--- src/rtl/fetch_xlate_stage_if.sv ---
// Bundled PC-generator, MMU instruction-port, I-cache and replay signals for fetch_xlate_stage.
// The stage connects through the slave modport; its environment uses master.
interface fetch_xlate_stage_if;
  logic        req_valid;
  logic        req_ready;
  logic [31:0] req_vaddr;
  logic [31:0] mmu_vaddr;
  logic        mmu_en;
  logic [31:0] mmu_paddr;
  logic        mmu_uncached;
  logic        mmu_miss;
  logic        mmu_illegal;
  logic        mmu_tlb_invalid;
  logic        tlb_write;
  logic        flush;
  logic        out_valid;
  logic        out_ready;
  logic [31:0] out_vaddr;
  logic [31:0] out_paddr;
  logic        out_uncached;
  logic        out_exc;
  logic [4:0]  out_exccode;
  logic        out_refill;
  logic        replay_valid;
  logic [31:0] replay_vaddr;

  modport slave (
    input  req_valid, req_vaddr, mmu_paddr, mmu_uncached, mmu_miss, mmu_illegal,
           mmu_tlb_invalid, tlb_write, flush, out_ready,
    output req_ready, mmu_vaddr, mmu_en, out_valid, out_vaddr, out_paddr, out_uncached,
           out_exc, out_exccode, out_refill, replay_valid, replay_vaddr
  );

  modport master (
    output req_valid, req_vaddr, mmu_paddr, mmu_uncached, mmu_miss, mmu_illegal,
           mmu_tlb_invalid, tlb_write, flush, out_ready,
    input  req_ready, mmu_vaddr, mmu_en, out_valid, out_vaddr, out_paddr, out_uncached,
           out_exc, out_exccode, out_refill, replay_valid, replay_vaddr
  );
endinterface

--- src/rtl/fetch_xlate_stage.sv ---
// Instruction-fetch translation stage: samples the MMU in the accept cycle, queues the result
// in a 2-entry FIFO for the I-cache, and holds issue after a faulting fetch until flush.
module fetch_xlate_stage #(
  parameter logic [4:0] EXC_ADEL = 5'h04,
  parameter logic [4:0] EXC_TLBL = 5'h02
) (
  input logic clk,
  input logic rst,
  fetch_xlate_stage_if.slave io
);

  typedef enum logic {ST_RUN = 1'b0, ST_EXC_HOLD = 1'b1} state_e;

  typedef struct packed {
    logic [31:0] vaddr;
    logic [31:0] paddr;
    logic        uncached;
    logic        exc;
    logic [4:0]  exccode;
    logic        refill;
  } entry_t;

  state_e            state_q, state_d;
  entry_t [1:0]      fifo_q, fifo_d;
  logic              rd_ptr_q, rd_ptr_d;
  logic              wr_ptr_q, wr_ptr_d;
  logic [1:0]        count_q, count_d;
  logic              replay_valid_q, replay_valid_d;
  logic [31:0]       replay_vaddr_q, replay_vaddr_d;

  logic   accept, pop, out_valid;
  entry_t new_entry, head;

  assign out_valid    = (count_q != 2'd0);
  assign io.req_ready = (count_q < 2'd2) && (state_q == ST_RUN) && !io.flush && !io.tlb_write;
  assign accept       = io.req_valid && io.req_ready;
  assign pop          = out_valid && io.out_ready;
  assign io.mmu_vaddr = io.req_vaddr;
  assign io.mmu_en    = accept;

  // Classification priority: address error beats refill beats invalid.
  always_comb begin
    new_entry          = '0;
    new_entry.vaddr    = io.req_vaddr;
    new_entry.paddr    = io.mmu_paddr;
    new_entry.uncached = io.mmu_uncached;
    if ((io.req_vaddr[1:0] != 2'b00) || io.mmu_illegal) begin
      new_entry.exc     = 1'b1;
      new_entry.exccode = EXC_ADEL;
    end else if (io.mmu_miss) begin
      new_entry.exc     = 1'b1;
      new_entry.exccode = EXC_TLBL;
      new_entry.refill  = 1'b1;
    end else if (io.mmu_tlb_invalid) begin
      new_entry.exc     = 1'b1;
      new_entry.exccode = EXC_TLBL;
    end
  end

  always_comb begin
    state_d        = state_q;
    fifo_d         = fifo_q;
    rd_ptr_d       = rd_ptr_q;
    wr_ptr_d       = wr_ptr_q;
    count_d        = count_q;
    replay_valid_d = 1'b0;
    replay_vaddr_d = replay_vaddr_q;
    if (io.flush || io.tlb_write) begin
      count_d  = 2'd0;
      rd_ptr_d = 1'b0;
      wr_ptr_d = 1'b0;
      state_d  = ST_RUN;
      // Replay the oldest translation the I-cache has not yet taken.
      if (!io.flush && count_q != 2'd0) begin
        if (!pop) begin
          replay_valid_d = 1'b1;
          replay_vaddr_d = fifo_q[rd_ptr_q].vaddr;
        end else if (count_q == 2'd2) begin
          replay_valid_d = 1'b1;
          replay_vaddr_d = fifo_q[~rd_ptr_q].vaddr;
        end
      end
    end else begin
      if (accept) begin
        fifo_d[wr_ptr_q] = new_entry;
        wr_ptr_d         = ~wr_ptr_q;
        if (new_entry.exc) state_d = ST_EXC_HOLD;
      end
      if (pop) rd_ptr_d = ~rd_ptr_q;
      count_d = count_q + {1'b0, accept} - {1'b0, pop};
    end
  end

  always_ff @(posedge clk or posedge rst) begin
    if (rst) begin
      state_q        <= ST_RUN;
      fifo_q         <= '0;
      rd_ptr_q       <= 1'b0;
      wr_ptr_q       <= 1'b0;
      count_q        <= 2'd0;
      replay_valid_q <= 1'b0;
      replay_vaddr_q <= '0;
    end else begin
      state_q        <= state_d;
      fifo_q         <= fifo_d;
      rd_ptr_q       <= rd_ptr_d;
      wr_ptr_q       <= wr_ptr_d;
      count_q        <= count_d;
      replay_valid_q <= replay_valid_d;
      replay_vaddr_q <= replay_vaddr_d;
    end
  end

  // Outputs are forced to zero whenever the FIFO is empty.
  assign head            = out_valid ? fifo_q[rd_ptr_q] : '0;
  assign io.out_valid    = out_valid;
  assign io.out_vaddr    = head.vaddr;
  assign io.out_paddr    = head.paddr;
  assign io.out_uncached = head.uncached;
  assign io.out_exc      = head.exc;
  assign io.out_exccode  = head.exccode;
  assign io.out_refill   = head.refill;
  assign io.replay_valid = replay_valid_q;
  assign io.replay_vaddr = replay_vaddr_q;

endmodule

--- src/flat_wrapper.sv ---
// flat-port wrapper written by rule: the top's interface ports become plain ports
module fetch_xlate_stage_flat 
#(
  parameter logic [4:0] EXC_ADEL = 5'h04,
  parameter logic [4:0] EXC_TLBL = 5'h02
)
  (clk, rst, io_req_valid, io_req_vaddr, io_mmu_paddr, io_mmu_uncached, io_mmu_miss, io_mmu_illegal, io_mmu_tlb_invalid, io_tlb_write, io_flush, io_out_ready, io_req_ready, io_mmu_vaddr, io_mmu_en, io_out_valid, io_out_vaddr, io_out_paddr, io_out_uncached, io_out_exc, io_out_exccode, io_out_refill, io_replay_valid, io_replay_vaddr);
  fetch_xlate_stage_if io_i ();
  input logic clk;
  input logic rst;
  input wire logic [$bits(io_i.req_valid)-1:0] io_req_valid;
  input wire logic [$bits(io_i.req_vaddr)-1:0] io_req_vaddr;
  input wire logic [$bits(io_i.mmu_paddr)-1:0] io_mmu_paddr;
  input wire logic [$bits(io_i.mmu_uncached)-1:0] io_mmu_uncached;
  input wire logic [$bits(io_i.mmu_miss)-1:0] io_mmu_miss;
  input wire logic [$bits(io_i.mmu_illegal)-1:0] io_mmu_illegal;
  input wire logic [$bits(io_i.mmu_tlb_invalid)-1:0] io_mmu_tlb_invalid;
  input wire logic [$bits(io_i.tlb_write)-1:0] io_tlb_write;
  input wire logic [$bits(io_i.flush)-1:0] io_flush;
  input wire logic [$bits(io_i.out_ready)-1:0] io_out_ready;
  output wire logic [$bits(io_i.req_ready)-1:0] io_req_ready;
  output wire logic [$bits(io_i.mmu_vaddr)-1:0] io_mmu_vaddr;
  output wire logic [$bits(io_i.mmu_en)-1:0] io_mmu_en;
  output wire logic [$bits(io_i.out_valid)-1:0] io_out_valid;
  output wire logic [$bits(io_i.out_vaddr)-1:0] io_out_vaddr;
  output wire logic [$bits(io_i.out_paddr)-1:0] io_out_paddr;
  output wire logic [$bits(io_i.out_uncached)-1:0] io_out_uncached;
  output wire logic [$bits(io_i.out_exc)-1:0] io_out_exc;
  output wire logic [$bits(io_i.out_exccode)-1:0] io_out_exccode;
  output wire logic [$bits(io_i.out_refill)-1:0] io_out_refill;
  output wire logic [$bits(io_i.replay_valid)-1:0] io_replay_valid;
  output wire logic [$bits(io_i.replay_vaddr)-1:0] io_replay_vaddr;
  assign io_i.req_valid = io_req_valid;
  assign io_i.req_vaddr = io_req_vaddr;
  assign io_i.mmu_paddr = io_mmu_paddr;
  assign io_i.mmu_uncached = io_mmu_uncached;
  assign io_i.mmu_miss = io_mmu_miss;
  assign io_i.mmu_illegal = io_mmu_illegal;
  assign io_i.mmu_tlb_invalid = io_mmu_tlb_invalid;
  assign io_i.tlb_write = io_tlb_write;
  assign io_i.flush = io_flush;
  assign io_i.out_ready = io_out_ready;
  assign io_req_ready = io_i.req_ready;
  assign io_mmu_vaddr = io_i.mmu_vaddr;
  assign io_mmu_en = io_i.mmu_en;
  assign io_out_valid = io_i.out_valid;
  assign io_out_vaddr = io_i.out_vaddr;
  assign io_out_paddr = io_i.out_paddr;
  assign io_out_uncached = io_i.out_uncached;
  assign io_out_exc = io_i.out_exc;
  assign io_out_exccode = io_i.out_exccode;
  assign io_out_refill = io_i.out_refill;
  assign io_replay_valid = io_i.replay_valid;
  assign io_replay_vaddr = io_i.replay_vaddr;
  fetch_xlate_stage #(.EXC_ADEL(EXC_ADEL), .EXC_TLBL(EXC_TLBL)) u_core (.clk(clk), .rst(rst), .io(io_i));
endmodule
--- config.mk ---
export PLATFORM = ihp-sg13g2
export DESIGN_NAME = fetch_xlate_stage_flat
export DESIGN_NICKNAME = d
export VERILOG_FILES = /design/src/rtl/fetch_xlate_stage_if.sv /design/src/rtl/fetch_xlate_stage.sv /design/src/flat_wrapper.sv
export SDC_FILE = /design/constraint.sdc
export NUM_CORES = 1
export LEC_CHECK = 0
export ABC_AREA = 1
export BUFFER_PORTS_ARGS = -buffer_cell sg13g2_buf_4
export CELL_PAD_IN_SITES_DETAIL_PLACEMENT = 0
export CELL_PAD_IN_SITES_GLOBAL_PLACEMENT = 1
export CORE_MARGIN = 24
export CORE_UTILIZATION = 30
export CTS_BUF_LIST = sg13g2_buf_16
export DETAILED_ROUTE_END_ITERATION = 7
export PLACE_DENSITY = 0.61
export SKIP_CTS_REPAIR_TIMING = 1
export SLEW_MARGIN = 5
export SYNTH_ARGS = -nofsm -noshare
export SYNTH_HDL_FRONTEND = slang
export SYNTH_SLANG_ARGS = --single-unit
--- constraint.sdc ---
create_clock -name clk -period 9 [get_ports clk]
set_input_delay 1.35 -clock clk [delete_from_list [all_inputs] [get_ports clk]]
set_output_delay 1.35 -clock clk [all_outputs]
set_load 0.02 [all_outputs]
--- ihp-sg13g2_excerpts/config.mk ---
# From ihp-sg13g2/config.mk (excerpt)
# The design's config.mk overrides what is set with ?=.
export DONT_USE_CELLS += \
sg13g2_lgcp_1 \
sg13g2_sighold \
sg13g2_slgcp_1 \
sg13g2_dfrbp_2
export MIN_ROUTING_LAYER    ?= Metal2
export MAX_ROUTING_LAYER    ?= Metal5
--- ihp-sg13g2_excerpts/tech.lef ---
# From ihp-sg13g2/lef/sg13g2_tech.lef (excerpt)
LAYER Metal1
  TYPE ROUTING ;
  DIRECTION HORIZONTAL ;
  PITCH 0.42 ;
  WIDTH 0.16 ;
END Metal1
LAYER Metal2
  TYPE ROUTING ;
  DIRECTION VERTICAL ;
  PITCH 0.48 ;
  WIDTH 0.20 ;
END Metal2
LAYER Metal3
  TYPE ROUTING ;
  DIRECTION HORIZONTAL ;
  PITCH 0.42 ;
  WIDTH 0.20 ;
END Metal3
LAYER Metal4
  TYPE ROUTING ;
  DIRECTION VERTICAL ;
  PITCH 0.48 ;
  WIDTH 0.20 ;
END Metal4
LAYER Metal5
  TYPE ROUTING ;
  DIRECTION HORIZONTAL ;
  PITCH 0.42 ;
  WIDTH 0.20 ;
END Metal5
# From ihp-sg13g2/lef/sg13g2_stdcell.lef (excerpt)
SITE CoreSite
  CLASS CORE ;
  SIZE 0.48 BY 3.78 ;
END CoreSite
--- ihp-sg13g2_excerpts/setRC.tcl ---
# From ihp-sg13g2/setRC.tcl (excerpt)
# kohm/um and pF/um, for estimates until the routed wires are extracted.
set_layer_rc -layer Metal2 -resistance 2.53519E-03 -capacitance 1.69121E-04
set_layer_rc -layer Metal3 -resistance 1.54329E-03 -capacitance 1.82832E-04
set_layer_rc -layer Metal4 -resistance 6.31424E-04 -capacitance 1.66454E-04
set_layer_rc -layer Metal5 -resistance 6.84051E-04 -capacitance 8.57431E-05
set_wire_rc -signal -resistance 2.07259E-03 -capacitance 1.73072E-04
set_wire_rc -clock -resistance 2.48603E-03 -capacitance 1.44812E-04
--- ihp-sg13g2_excerpts/cells.lib ---
/* Parts of the Liberty data used for synthesis and timing (excerpt, values as in the source). It
   holds, for a selection of cell families, the type with the most instances after synthesis of the
   first run. It also covers part of the worst setup path after synthesis of the first run. Delay
   tables are given for some arcs of that path. Further tables are examples, with their first few
   index points only. Everything else is left out. */
/* ihp-sg13g2/lib/sg13g2_stdcell_typ_1p20V_25C.lib */
library (sg13g2_stdcell_typ_1p20V_25C) {
  delay_model : table_lookup;
  capacitive_load_unit (1,pf);
  leakage_power_unit : "1pW";
  time_unit : "1ns";
  voltage_unit : "1V";
  input_threshold_pct_fall : 50;
  input_threshold_pct_rise : 50;
  nom_temperature : 25;
  nom_voltage : 1.2;
  output_threshold_pct_fall : 50;
  output_threshold_pct_rise : 50;
  slew_lower_threshold_pct_fall : 20;
  slew_lower_threshold_pct_rise : 20;
  slew_upper_threshold_pct_fall : 80;
  slew_upper_threshold_pct_rise : 80;
  operating_conditions (sg13g2_stdcell_typ_1p20V_25C) {
    process : 1;
    temperature : 25;
    voltage : 1.2;
  }
  power_lut_template (POWER_7x7ds1) {
    variable_1 : input_transition_time;
    variable_2 : total_output_net_capacitance;
  }
  lu_table_template (TIMING_DELAY_7x7ds1) {
    variable_1 : input_net_transition;
    variable_2 : total_output_net_capacitance;
  }
  power_lut_template (passive_POWER_7x1ds1) {
    variable_1 : input_transition_time;
  }
  cell (sg13g2_dfrbpq_1) {
    area : 48.9888;
    cell_leakage_power : 510.516;
    pin (Q) {
      direction : "output";
      function : "IQ";
    }
    pin (CLK) {
      direction : "input";
      capacitance : 0.00276968;
      rise_capacitance : 0.00296935;
      fall_capacitance : 0.00253673;
      internal_power () {
        rise_power (passive_POWER_7x1ds1) {
          index_1 ("0.0186, 0.0966");
          values ( \
            "0.0110468, 0.0106605" \
          );
        }
      }
    }
    pin (D) {
      direction : "input";
      capacitance : 0.00141962;
      rise_capacitance : 0.00140953;
      fall_capacitance : 0.00142972;
    }
    pin (RESET_B) {
      direction : "input";
      capacitance : 0.00508666;
      rise_capacitance : 0.00509659;
      fall_capacitance : 0.00507838;
    }
    ff (IQ,IQN) {
      clear : "RESET_B'";
      clocked_on : "CLK";
      next_state : "D";
    }
  }
  cell (sg13g2_inv_1) {
    area : 5.4432;
    cell_leakage_power : 63.0032;
    pin (Y) {
      direction : "output";
      function : "!(A)";
    }
    pin (A) {
      direction : "input";
      capacitance : 0.00286745;
      rise_capacitance : 0.0029192;
      fall_capacitance : 0.00281571;
    }
  }
  cell (sg13g2_mux2_1) {
    area : 18.144;
    cell_leakage_power : 246.339;
    pin (X) {
      direction : "output";
      function : "(!S*A0)+(S*A1)";
    }
    pin (A0) {
      direction : "input";
      capacitance : 0.00278055;
      rise_capacitance : 0.00282301;
      fall_capacitance : 0.00273808;
    }
    pin (A1) {
      direction : "input";
      capacitance : 0.00288461;
      rise_capacitance : 0.0029269;
      fall_capacitance : 0.00284232;
    }
    pin (S) {
      direction : "input";
      capacitance : 0.00505031;
      rise_capacitance : 0.00509659;
      fall_capacitance : 0.00500403;
    }
  }
  cell (sg13g2_nand2_1) {
    area : 7.2576;
    cell_leakage_power : 81.2456;
    pin (Y) {
      direction : "output";
      function : "!(A*B)";
      timing () {
        related_pin : "A";
        timing_sense : negative_unate;
        timing_type : combinational;
        cell_fall (TIMING_DELAY_7x7ds1) {
          index_1 ("0.0186, 0.0966, 0.174, 0.3294, 0.6408, 1.263, 2.5074");
          index_2 ("0.001, 0.0234, 0.039, 0.0648, 0.108, 0.18, 0.3");
          values ( \
            "0.0301493, 0.124142, 0.187883, 0.29313, 0.469409, 0.762919, 1.25192", \
            "0.0529312, 0.165599, 0.230177, 0.335584, 0.511926, 0.805905, 1.2946", \
            "0.0657727, 0.201198, 0.27019, 0.377409, 0.55381, 0.84744, 1.33675", \
            "0.083334, 0.257155, 0.338092, 0.455491, 0.636576, 0.930417, 1.41947", \
            "0.108238, 0.339725, 0.442995, 0.58445, 0.789091, 1.09727, 1.58804", \
            "0.142924, 0.458353, 0.594399, 0.778627, 1.03151, 1.38982, 1.91688", \
            "0.191579, 0.617376, 0.80621, 1.05328, 1.38733, 1.84044, 2.47157" \
          );
        }
      }
    }
    pin (A) {
      direction : "input";
      capacitance : 0.00288593;
      rise_capacitance : 0.00292764;
      fall_capacitance : 0.00284422;
    }
    pin (B) {
      direction : "input";
      capacitance : 0.00297812;
      rise_capacitance : 0.00309603;
      fall_capacitance : 0.0028602;
    }
  }
  cell (sg13g2_nor2_2) {
    area : 10.8864;
    pin (Y) {
      direction : "output";
      function : "!(A+B)";
      timing () {
        related_pin : "A";
        timing_sense : negative_unate;
        timing_type : combinational;
        cell_rise (TIMING_DELAY_7x7ds1) {
          index_1 ("0.0186, 0.0966, 0.174, 0.3294, 0.6408, 1.263, 2.5074");
          index_2 ("0.001, 0.0234, 0.039, 0.0648, 0.108, 0.18, 0.3");
          values ( \
            "0.0393946, 0.106203, 0.15156, 0.226241, 0.351065, 0.55913, 0.905332", \
            "0.0627281, 0.136898, 0.183051, 0.258155, 0.383367, 0.591488, 0.938075", \
            "0.0745904, 0.16073, 0.209575, 0.286174, 0.411712, 0.620061, 0.966714", \
            "0.0886413, 0.198483, 0.254663, 0.338018, 0.468399, 0.678387, 1.02547", \
            "0.103554, 0.253653, 0.325128, 0.424193, 0.570256, 0.792368, 1.14477", \
            "0.12346, 0.326083, 0.422011, 0.551189, 0.728166, 0.984079, 1.36435", \
            "0.151259, 0.4223, 0.551574, 0.725507, 0.961217, 1.27751, 1.72753" \
          );
        }
      }
    }
    pin (A) {
      direction : "input";
      capacitance : 0.00580332;
      rise_capacitance : 0.0057576;
      fall_capacitance : 0.00584904;
    }
    pin (B) {
      direction : "input";
      capacitance : 0.00560432;
      rise_capacitance : 0.00575112;
      fall_capacitance : 0.00545751;
    }
  }
  cell (sg13g2_nor2b_2) {
    area : 12.7008;
    pin (Y) {
      direction : "output";
      function : "!(A+!B_N)";
      timing () {
        related_pin : "A";
        timing_sense : negative_unate;
        timing_type : combinational;
        cell_rise (TIMING_DELAY_7x7ds1) {
          index_1 ("0.0186, 0.0966, 0.174, 0.3294, 0.6408, 1.263, 2.5074");
          index_2 ("0.001, 0.0468, 0.078, 0.1296, 0.216, 0.36, 0.6");
          values ( \
            "0.0307219, 0.166918, 0.257092, 0.405377, 0.653767, 1.06762, 1.75655", \
            "0.0513053, 0.202243, 0.292557, 0.441398, 0.690123, 1.10406, 1.79484", \
            "0.0617032, 0.235822, 0.327424, 0.476224, 0.724669, 1.13937, 1.82792", \
            "0.0761514, 0.293664, 0.394833, 0.548381, 0.797729, 1.21153, 1.90119", \
            "0.0947806, 0.380969, 0.505954, 0.681406, 0.944173, 1.36145, 2.05083", \
            "0.118572, 0.500238, 0.662401, 0.883606, 1.19224, 1.64553, 2.34493", \
            "0.148311, 0.654464, 0.874507, 1.16672, 1.56439, 2.11179, 2.89584" \
          );
        }
      }
    }
    pin (A) {
      direction : "input";
      capacitance : 0.00567165;
      rise_capacitance : 0.00582798;
      fall_capacitance : 0.00551533;
    }
    pin (B_N) {
      direction : "input";
      capacitance : 0.00268047;
      rise_capacitance : 0.00272502;
      fall_capacitance : 0.00263592;
    }
  }
  cell (sg13g2_o21ai_1) {
    area : 9.072;
    cell_leakage_power : 126.64;
    pin (Y) {
      direction : "output";
      function : "!((A1+A2)*B1)";
      internal_power () {
        related_pin : "B1";
        rise_power (POWER_7x7ds1) {
          index_1 ("0.0186, 0.0966");
          index_2 ("0.001, 0.0234");
          values ( \
            "0.00172614, 0.00224959", \
            "0.00156982, 0.00200902" \
          );
        }
      }
    }
    pin (A1) {
      direction : "input";
      capacitance : 0.00337155;
      rise_capacitance : 0.00346418;
      fall_capacitance : 0.00327892;
    }
    pin (A2) {
      direction : "input";
      capacitance : 0.0033406;
      rise_capacitance : 0.00352754;
      fall_capacitance : 0.00315366;
    }
    pin (B1) {
      direction : "input";
      capacitance : 0.00320963;
      rise_capacitance : 0.00329962;
      fall_capacitance : 0.00311964;
    }
  }
}
Cells and area after synthesis of the first run, for the excerpt's cell types --
Instances and area:
- o21ai_1 | count 234, area 2122.8 µm²
- nand2_1 | count 203, area 1473.3 µm²
- dfrbpq_1 | count 176, area 8622.0 µm²
- inv_1 | count 111, area 604.2 µm²
- mux2_1 | count 63, area 1143.1 µm²
- nor2_2 | count 3, area 32.7 µm²
- nor2b_2 | count 2, area 25.4 µm²
- types not in the excerpt (20) | count 204, area 2338.7 µm²
- all cells | count 996, area 16362.2 µm²

Cell delays on the worst setup path before layout of the first run --
No wires, ideal clock.
Start of the path: path kind input-to-output, input arrival 1.3500 ns
Arc by arc:
- nor2_2 | arc A to Y, edge in and out fall to rise, slew at the input 0.0000 ns, load 0.0180 pF, cell delay 0.0834 ns
- nand2_1 | arc A to Y, edge in and out rise to fall, slew at the input 0.0898 ns, load 0.0083 pF, cell delay 0.0873 ns
- nor2b_2 | arc A to Y, edge in and out fall to rise, slew at the input 0.0700 ns, load 0.0319 pF, cell delay 0.1428 ns
End of the path: arrival 1.6635 ns, data required time 7.6500 ns, slack 5.9865 ns

==> results.toml, run 1 <==
[route]
drt-total-wl_mm = 36.35
vias = 7060
wl_per_cell_um = 28.16
drc_errors = 0
wl_metal4_um = 201
drt_iter0_markers = 206
drt_pass1_iterations = 4
wl_metal3_mm = 18.16
wl_metal2_mm = 17.99
final_antenna_net_count = 0
vias_per_cell = 5.469

[synth]
syn_inst = 996
synthSimpleGateAreaFrac_pct = 11.77
yosys_register_bits = 176
synth_area_um2 = 16360
synth-xor-area-share_pct = 0
syn_area_per_cell_um2 = 16.43
synth_comb_area_leader = "compound AO/OA/AOI/OAI gates"
synth_warnings = 1
ys_seq_area_share_pct = 52.69
synth-compound-area-share_pct = 15.44
synth.distinct_cells = 27
synth_mux_area_share_pct = 7.596

[critical_path]
startpoint_type = "register"
rr_worst_depth = 9
cp.arrival_ns = 1.92
worstSetupPathType = "register to output port"
slowest_stage = "dfrbpq_1"
crit_path_cell_trace = "inv_2, buf_1, buf_1, buf_1, buf_1, buf_1, buf_1, o21ai_1, a21oi_1, buf_4"
critPathCaptureType = "output port"
crit_path_max_incr_delay_ns = 0.22
critPathRequiredTime_ns = 7.65
critPathMaxFanout = 7
critPathLaunch = "u_core.rd_ptr_q"
r2r-start = "u_core.count_q[1]"
path_common_cell = "buf_1"

[floorplan]
taps = 0
ios = 214
coreArea_um2 = 53790
start_util_pct = 30.42
die_area_um2 = 79260
fp.dieH_um = 281.5
row_count = 61
die-width_um = 281.5

[sta]
slew_headroom_pct = 89.63
fin_crit_sh_pct = 36.32
worst_pin_slew_ns = 0.2601
finalSetupViolCount = 0
finClkSkew_ns = 0.008195
report.final.hold_viol_count = 0
clock.fmax_mhz = 305.9
rsz0062_at_grt = "false"
finalCriticalPeriod_ns = 3.269
tns_ns = 0
slew_viol_final = 0
drv_fanout = 1

[cts]
worstSkewPairLatency_ns = 0.29
cts_max_level = 5
cts_buffers = 49
cts.clk_slew.worst_paths_ns = 0.02
max-clock-path-buffers = 3
clockRootBuffer = "buf_16"
cts_tree = "built"
clkSinkCount = 176

[pwr]
p_clk_share_pct = 39.2
powerDensity_nw_per_um2 = 132.9
power.net_switching_uw = 541.6
p_seq_share_pct = 48.4
combPwrFrac_pct = 12.4
p_int_mw = 2.275
ir_drop_mv = 4.854
p_leak_nw = 2196
sw_frac_of_total_pct = 19.22

[global_routing]
antenna_found_initial = 0
grt_pass1_wl_mm = 55.27
grt_overflow = 0
grt_use_total_pct = 6.055
grt_pass1_vias = 7719
grt_start_max_net_pins = 17

[finish]
fin_util_pct = 39.42
layout.cells.non_filler = 1291
final_common_cell = "o21ai_1"
antenna_cells = 0
drive_above_1_share_pct = 21.30
nets = 1351
final_area_um2 = 21200
area_growth_pct = 29.59
final_cell_mix = "234 x o21ai_1, 210 x buf_4, 203 x nand2_1"

[worst_hold_path]
whs_path_depth = 2
hold_path.class = "register to register"
hp-start = "u_core.io.replay_vaddr[22]"

[job]
cap_violations = 0

[placed_design]
gp_congestion = 0.5572
post-place-cells = 1226
hpwl_mm = 29.53
numPortBuffers = 210
place_area_um2 = 18890

[run_status]
violations = "max-fanout violations"
status = "finished with violations"
[cells by family (layout without fill, tap and decap cells)]
family	after synthesis	after routing
other	1	3
AOI/OAI and AO/OA	276	276
DFF	176	176
muxes	68	68
and+or+nand+nor	258	258
buffers and inverters	217	510
[layout make-up]
type	instances	area, µm²
Tie cell	3	21.77
Multi-Input combinational cell	602	5694
Clock inverter	16	87.09
Clock buffer	49	2223
Timing Repair Buffer	332	3934
Fill cell	3335	32590
Sequential cell	176	8622
Inverter	113	622.3
[state kept, by name, indices dropped and copies added, names as in the netlist]
register	cells
u_core.io.replay_valid	1
u_core.rd_ptr_q	1
u_core.io.replay_vaddr	32
u_core.wr_ptr_q	1
u_core.count_q	2
u_core.state_q	1
u_core.fifo_q	138
[per-stage QoR]
stage / hold WS (ns) / setup WS, ns / power, mW
6_report: 0.2968 / 5.731 / 2.819
4_1_cts: 0.3012 / 5.685 / 2.843
3_3_place_gp: 0.2896 / 5.737 / 1.727
3_5_place_dp: 0.2924 / 5.676 / 1.729
5_1_grt: 0.3127 / 5.476 / 2.930
2_1_floorplan: 0.2767 / 4.452 / 1.588
[critical path: cells and delay by family (launching register included)]
kind | cells | cell delay [ns]
buffers and inverters | 8 | 1.22
flip-flops | 1 | 0.22
AO/OA/AOI/OAI | 2 | 0.18
[worst paths after layout]
path / to / slack, ns
min reg2reg: u_core.io.replay_vaddr[22] / 0.30
min: u_core.io.replay_vaddr[22] / 0.30
max reg2reg: u_core.fifo_q[67] / 6.93
max: io_out_paddr[10] / 5.73
max in group asynchronous: u_core.io.replay_vaddr[21] / 6.47
min in group asynchronous: u_core.fifo_q[15] / 1.62
[synthesized netlist by cell type]
master	number	area (µm²)
o21ai_1	234	2123
nand2_1	203	1473
dfrbpq_1	176	8622
inv_1	111	604.2
mux2_1	63	1143
buf_1	51	370.1
nor2_1	38	275.8
a21oi_1	37	335.7
buf_8	26	613.3
buf_2	15	136.1
buf_4	8	116.1
mux2_2	5	99.79
nand3_1	5	45.36
buf_16	4	181.4
nand2_2	3	32.66
nor2_2	3	32.66
a221oi_1	2	29.03
nor2b_1	2	18.14
nor2b_2	2	25.40
a21o_1	1	12.70
a21oi_2	1	14.52
a22oi_1	1	10.85
inv_2	1	7.258
inv_4	1	10.89
nand3b_1	1	12.70
nor3_1	1	9.072
tielo	1	7.258
[power by group through the flow]
stage               logic [mW]  clock network, mW  registers (mW)
finish                   0.350               1.10            1.36
floorplan                0.196                  0            1.39
detailed placement       0.357                  0            1.37
global route             0.393               1.16            1.38
global placement         0.355                  0            1.37
CTS                      0.360               1.12            1.37
[per-layer routing]
layer	up-vias	global-route usage, %	share of wire [%]
Metal3	40	11.06	50
Metal4	0	0	0.55
Metal5	-	0	0
Metal1	3917	-	-
Metal2	3103	13.34	49
Power figures use the tool's default switching activity.
==> run 2: changes to the inputs <==
==> constraint.sdc (replaced) <==
create_clock -name clk -period 3.4 [get_ports clk]
set_input_delay 0.51 -clock clk [delete_from_list [all_inputs] [get_ports clk]]
set_output_delay 0.51 -clock clk [all_outputs]
set_load 0.02 [all_outputs]
==> results.toml, run 2 (same netlist as run 1, synthesis figures left out) <==
[critical_path]
path_common_cell = "buf_1"
crit_path_cell_trace = "buf_1, buf_1, buf_1, buf_1, buf_1, buf_1, o21ai_1, nor2_1, buf_4"
r2r-start = "u_core.count_q[0]"
rr_worst_depth = 10
crit_path_max_incr_delay_ns = 0.20
worstSetupPathType = "register to output port"
r2r_setup_slack_ns = 1.47
cp.arrival_ns = 1.83
slowest_stage = "dfrbpq_1"
critPathCaptureType = "output port"
startpoint_type = "register"
critPathRequiredTime_ns = 2.89
r2r-end = "u_core.io.replay_vaddr[24]"
critPathMaxFanout = 8

[placed_design]
numPortBuffers = 210
hpwl_mm = 29.48
gp_congestion = 0.5582

[sta]
worst_pin_slew_ns = 0.4977
report.final.hold_viol_count = 0
slew_viol_final = 0
rsz0062_at_grt = "false"
finalSetupViolCount = 0
drv_fanout = 1
slew_headroom_pct = 80.15
tns_ns = 0
finClkSkew_ns = 0.009866
finalCriticalPeriod_ns = 2.341
clock.fmax_mhz = 427.2
fin_crit_sh_pct = 68.85

[finish]
multi_input_area_um2 = 5694
largest-register = "u_core.fifo_q"
drive_above_1_share_pct = 21.44
nets = 1352
n_fill_cell = 3357
final-seq-area_um2 = 8622
antenna_cells = 0
final_common_cell = "o21ai_1"
final_cell_mix = "234 x o21ai_1, 210 x buf_4, 203 x nand2_1"
area_growth_pct = 29.65
largest_reg_flops = 138

[job]
cap_violations = 0

[route]
vias = 7154
drt_pass1_iterations = 4
wl_per_cell_um = 28.44
drt_iter0_markers = 248
drt-total-wl_mm = 36.75
final_antenna_net_count = 0
vias_per_cell = 5.537
drc_errors = 0

[cts]
clkSinkCount = 176
cts.clk_slew.worst_paths_ns = 0.02
max-clock-path-buffers = 3
clockRootBuffer = "buf_16"
worstSkewPairLatency_ns = 0.29
cts_tree = "built"
cts_max_level = 5
cts_buffers = 49

[run_status]
violations = "max-fanout violations"
status = "finished with violations"

[global_routing]
antenna_found_initial = 0
grt_pass1_vias = 7653
grt_use_total_pct = 6.037
grt_pass1_wl_mm = 55.17
grt_overflow = 0
grt_start_max_net_pins = 17

[worst_hold_path]
hold_end = "u_core.io.replay_vaddr[27]"
whs_path_depth = 2
hold_path.class = "register to register"
hp-start = "u_core.io.replay_vaddr[27]"

[pwr]
combPwrFrac_pct = 12.5
p_leak_nw = 2192
p_seq_share_pct = 48.4
p_clk_share_pct = 39.1
powerDensity_nw_per_um2 = 352.1
power.net_switching_mw = 1.444
power_mw = 7.469
sw_frac_of_total_pct = 19.34
p_int_mw = 6.022
ir_drop_mv = 15.32

[floorplan]
taps = 0
coreArea_um2 = 53790
die_area_um2 = 79260
fp.dieH_um = 281.5
start_util_pct = 30.42
row_count = 61
die-width_um = 281.5
ios = 214
[run 2: cell count changes in the layout (fill, tap and decap cells not counted)]
cell	previous run	this run
buf_2	0	1
inv_1	127	126
inv_2	1	2
[run 2: worst max-delay path by stage]
stage                     from           endpoint  slack [ns]  cells after the start
3_3_place_gp   u_core.rd_ptr_q    io_out_vaddr[2]        1.36                      9
6_report       u_core.rd_ptr_q    io_out_vaddr[2]        1.06                      9
3_5_place_dp      io_tlb_write  u_core.fifo_q[12]        1.30                     10
5_1_grt        u_core.rd_ptr_q    io_out_vaddr[2]        0.83                      9
4_1_cts        u_core.rd_ptr_q    io_out_vaddr[2]        0.99                      9
2_1_floorplan              rst  u_core.count_q[0]        1.16                      1
[run 2: routing by layer]
layer	up-vias	routed length, µm	track usage (%)
Metal2	3205	17550	12.99
Metal4	0	198	0
Metal1	3917	-	-
Metal5	-	0	0
Metal3	32	18990	11.27
[run 2: area by class of cell]
cell class                      count  area share [%]
Sequential cell                   176           40.64
Tie cell                            3          0.1026
Clock inverter                     16          0.4105
Clock buffer                       49           10.48
Timing Repair Buffer              333           18.59
Multi-Input combinational cell    602           26.84
Inverter                          113           2.942
[run 2: critical path: cells and delay by family (launching register included)]
kind,cells,cell delay (ns)
AND/OR/NAND/NOR,1,0.08
flip-flops,1,0.20
AO/OA/AOI/OAI,1,0.12
buffers and inverters,7,1.14
[run 2: per-stage QoR]
step / hold WS (ns) / cell area, µm² / utilization [%] / std cells / setup slack, ns
3_5_place_dp: 0.2930 / 18900 / 35.14 / 1227 / 1.300
4_1_cts: 0.3007 / 21210 / 39.44 / 1292 / 0.9865
2_1_floorplan: 0.2767 / 16380 / - / 998 / 1.161
5_1_grt: 0.3148 / 21210 / 39.44 / 1292 / 0.8330
6_report: 0.2966 / 21210 / 39.44 / 1292 / 1.059
3_3_place_gp: 0.2904 / 18900 / 35.14 / 1227 / 1.356
[run 2: power groups by stage]
stage	logic, mW	clock network, mW	registers, mW
5_1_grt	1.05	3.05	3.66
3_3_place_gp	0.951	0	3.63
3_5_place_dp	0.952	0	3.63
6_report	0.936	2.92	3.61
4_1_cts	0.958	2.96	3.62
2_1_floorplan	0.517	0	3.67
==> run 3: changes to the inputs <==
--- a/config.mk
+++ b/config.mk
@@ -5,7 +5,7 @@
 export SDC_FILE = /design/constraint.sdc
 export NUM_CORES = 1
 export LEC_CHECK = 0
-export ABC_AREA = 1
+export ABC_AREA = 0
 export BUFFER_PORTS_ARGS = -buffer_cell sg13g2_buf_4
 export CELL_PAD_IN_SITES_DETAIL_PLACEMENT = 0
 export CELL_PAD_IN_SITES_GLOBAL_PLACEMENT = 1
@@ -13,7 +13,7 @@
 export CORE_UTILIZATION = 30
 export CTS_BUF_LIST = sg13g2_buf_16
 export DETAILED_ROUTE_END_ITERATION = 7
-export PLACE_DENSITY = 0.61
+export PLACE_DENSITY = 0.59
 export SKIP_CTS_REPAIR_TIMING = 1
 export SLEW_MARGIN = 5
 export SYNTH_ARGS = -nofsm -noshare
==> constraint.sdc (replaced) <==
create_clock -name clk -period 2.3 [get_ports clk]
set_input_delay 0.345 -clock clk [delete_from_list [all_inputs] [get_ports clk]]
set_output_delay 0.345 -clock clk [all_outputs]
set_load 0.02 [all_outputs]
==> results.toml, run 3 <==
[sta]
clock.fmax_mhz = 532.9
worst_pin_slew_ns = 0.5062
finalSetupViolCount = 0
setup_ws_ns = 0.4235
finalCriticalPeriod_ns = 1.876
report.final.hold_viol_count = 0
drv_fanout = 1
fin_crit_sh_pct = 81.59
tns_ns = 0
slew_viol_final = 0
finClkSkew_ns = 0.006685
rsz0062_at_grt = "false"
slew_headroom_pct = 79.81

[floorplan]
ios = 214
die_area_um2 = 75050
fp.dieH_um = 274.0
die-width_um = 274.0
coreArea_um2 = 50310
row_count = 59
start_util_pct = 30.44
taps = 0

[finish]
antenna_cells = 0
largest-register = "u_core.fifo_q"
nets = 1064
final_cell_mix = "213 x buf_4, 202 x mux2_1, 176 x dfrbpq_1"
area_growth_pct = 34.43
drive_above_1_share_pct = 28.09
final_common_cell = "buf_4"
n_fill_cell = 2972
largest_reg_flops = 138

[synth]
synth_warnings = 1
synth_most_common_cell = "mux2_1"
syn_inst = 711
yosys_register_bits = 176
synth_flop_cell = "dfrbpq_1"
synth.distinct_cells = 26
ys_seq_area_share_pct = 56.29
syn_area_per_cell_um2 = 21.54
synth_common_cells = "202 x mux2_1, 176 x dfrbpq_1, 72 x a21oi_1, 72 x nand2b_1, 71 x nand2_1"
synth_top_area_share_pct = 56.29
synth_area_um2 = 15320
synth.largest_area_cell = "dfrbpq_1"
synth_area_leaders = "dfrbpq_1 56%, mux2_1 24%, a21oi_1 4.3%"

[pwr]
power_mw = 10.81
p_leak_nw = 2047
powerDensity_nw_per_um2 = 525.2
ir_drop_mv = 5.784

[route]
wl_metal4_um = 96
wl_metal2_mm = 16.08
drt-total-wl_mm = 34.67
top_layer_used = "Metal4"
drt_iter0_markers = 182
vias = 5791
vias_per_cell = 5.768
final_antenna_net_count = 0
drt_pass1_iterations = 4
wl_per_cell_um = 34.53
wl_metal3_mm = 18.49
drc_errors = 0

[critical_path]
critPathRequiredTime_ns = 1.96
rr_worst_depth = 6
r2r-end = "u_core.fifo_q[135]"
startpoint_type = "register"
critPathMaxFanout = 8
r2r-start = "u_core.count_q[1]"
r2r_setup_slack_ns = 0.66
worstSetupPathType = "register to output port"
critPathCaptureType = "output port"
cp.arrival_ns = 1.53

[cts]
worstSkewPairLatency_ns = 0.29
cts.clk_slew.worst_paths_ns = 0.02
cts_max_level = 5
clkSinkCount = 176
clockRootBuffer = "buf_16"
max-clock-path-buffers = 3
cts_tree = "built"
cts_buffers = 49

[placed_design]
hpwl_mm = 27.22
dp_slack_ns = 0.5610
gp_congestion = 0.5419
numPortBuffers = 210

[worst_hold_path]
hold_path.class = "primary input to register"
whs_path_depth = 2
hp-start = "io_mmu_paddr[12]"
hold_end = "u_core.fifo_q[92]"

[global_routing]
grt_overflow = 0
grt_pass1_wl_mm = 51.30
antenna_found_initial = 0
grt_start_max_net_pins = 17
grt_pass1_vias = 6584
grt_use_total_pct = 6.055

[job]
cap_violations = 0

[run_status]
status = "finished with violations"
violations = "max-fanout violations"
[run 3: cell families after synthesis]
| logic type | after synthesis | share of synthesized area (%) |
|---|---|---|
| XOR/XNOR | 3 | 0.2843 |
| other | 1 | 0.04738 |
| AND/OR/NAND/NOR | 161 | 8.825 |
| flip-flops | 176 | 56.29 |
| buffers and inverters | 91 | 6.018 |
| multiplexers | 202 | 23.93 |
| AO/OA/AOI/OAI | 77 | 4.607 |
[run 3: area by class of cell]
type	count	area [µm²]	share of cell area (%)
clock buffer	49	2223	10.79
clock inverter	16	87.09	0.4229
inverter	5	29.03	0.1410
multi-input combinational	443	5766	28.00
sequential	176	8622	41.87
tie	3	21.77	0.1057
timing repair buffer	312	3843	18.66
[run 3: worst max-delay path, stage by stage, from the launching register on]
cell	delay [ns]
dfrbpq_1	0.26
buf_1	0.21
buf_1	0.18
buf_1	0.15
buf_1	0.16
nand2_1	0.07
a21oi_1	0.09
buf_4	0.12
[run 3: worst max path at each step]
stage	startpoint	end	slack (ns)	depth (start not counted)
final	u_core.rd_ptr_q	io_out_paddr[4]	0.42	7
after global routing	u_core.rd_ptr_q	io_out_paddr[4]	0.23	7
after CTS	u_core.rd_ptr_q	io_out_paddr[4]	0.36	7
after detailed placement	io_tlb_write	u_core.fifo_q[84]	0.56	6
after global placement	io_tlb_write	u_core.fifo_q[87]	0.61	6
after floorplan	rst	u_core.count_q[0]	0.23	1
[run 3: routing by layer]
| layer | GRT usage [%] | vias up |
|---|---|---|
| Metal4 | 0 | 0 |
| Metal3 | 11.65 | 27 |
| Metal5 | 0 | - |
| Metal2 | 12.58 | 2651 |
| Metal1 | - | 3113 |
[run 3: per-stage QoR]
stage          hold WS [ns]  instance area (µm²)  instances  util [%]
2_1_floorplan        0.2938                15330        713         -
5_1_grt              0.2173                20590       1004     40.93
3_3_place_gp         0.3086                18280        939     36.34
3_5_place_dp         0.3099                18280        939     36.34
6_report             0.2540                20590       1004     40.93
4_1_cts              0.2054                20590       1004     40.93
[run 3: power by group]
part / internal, mW / total (mW) / switching (mW)
logic: 0.734 / 1.22 / 0.485
registers: 5.00 / 5.27 / 0.269
clock network: 3.11 / 4.33 / 1.22
total: 8.84 / 10.8 / 1.97
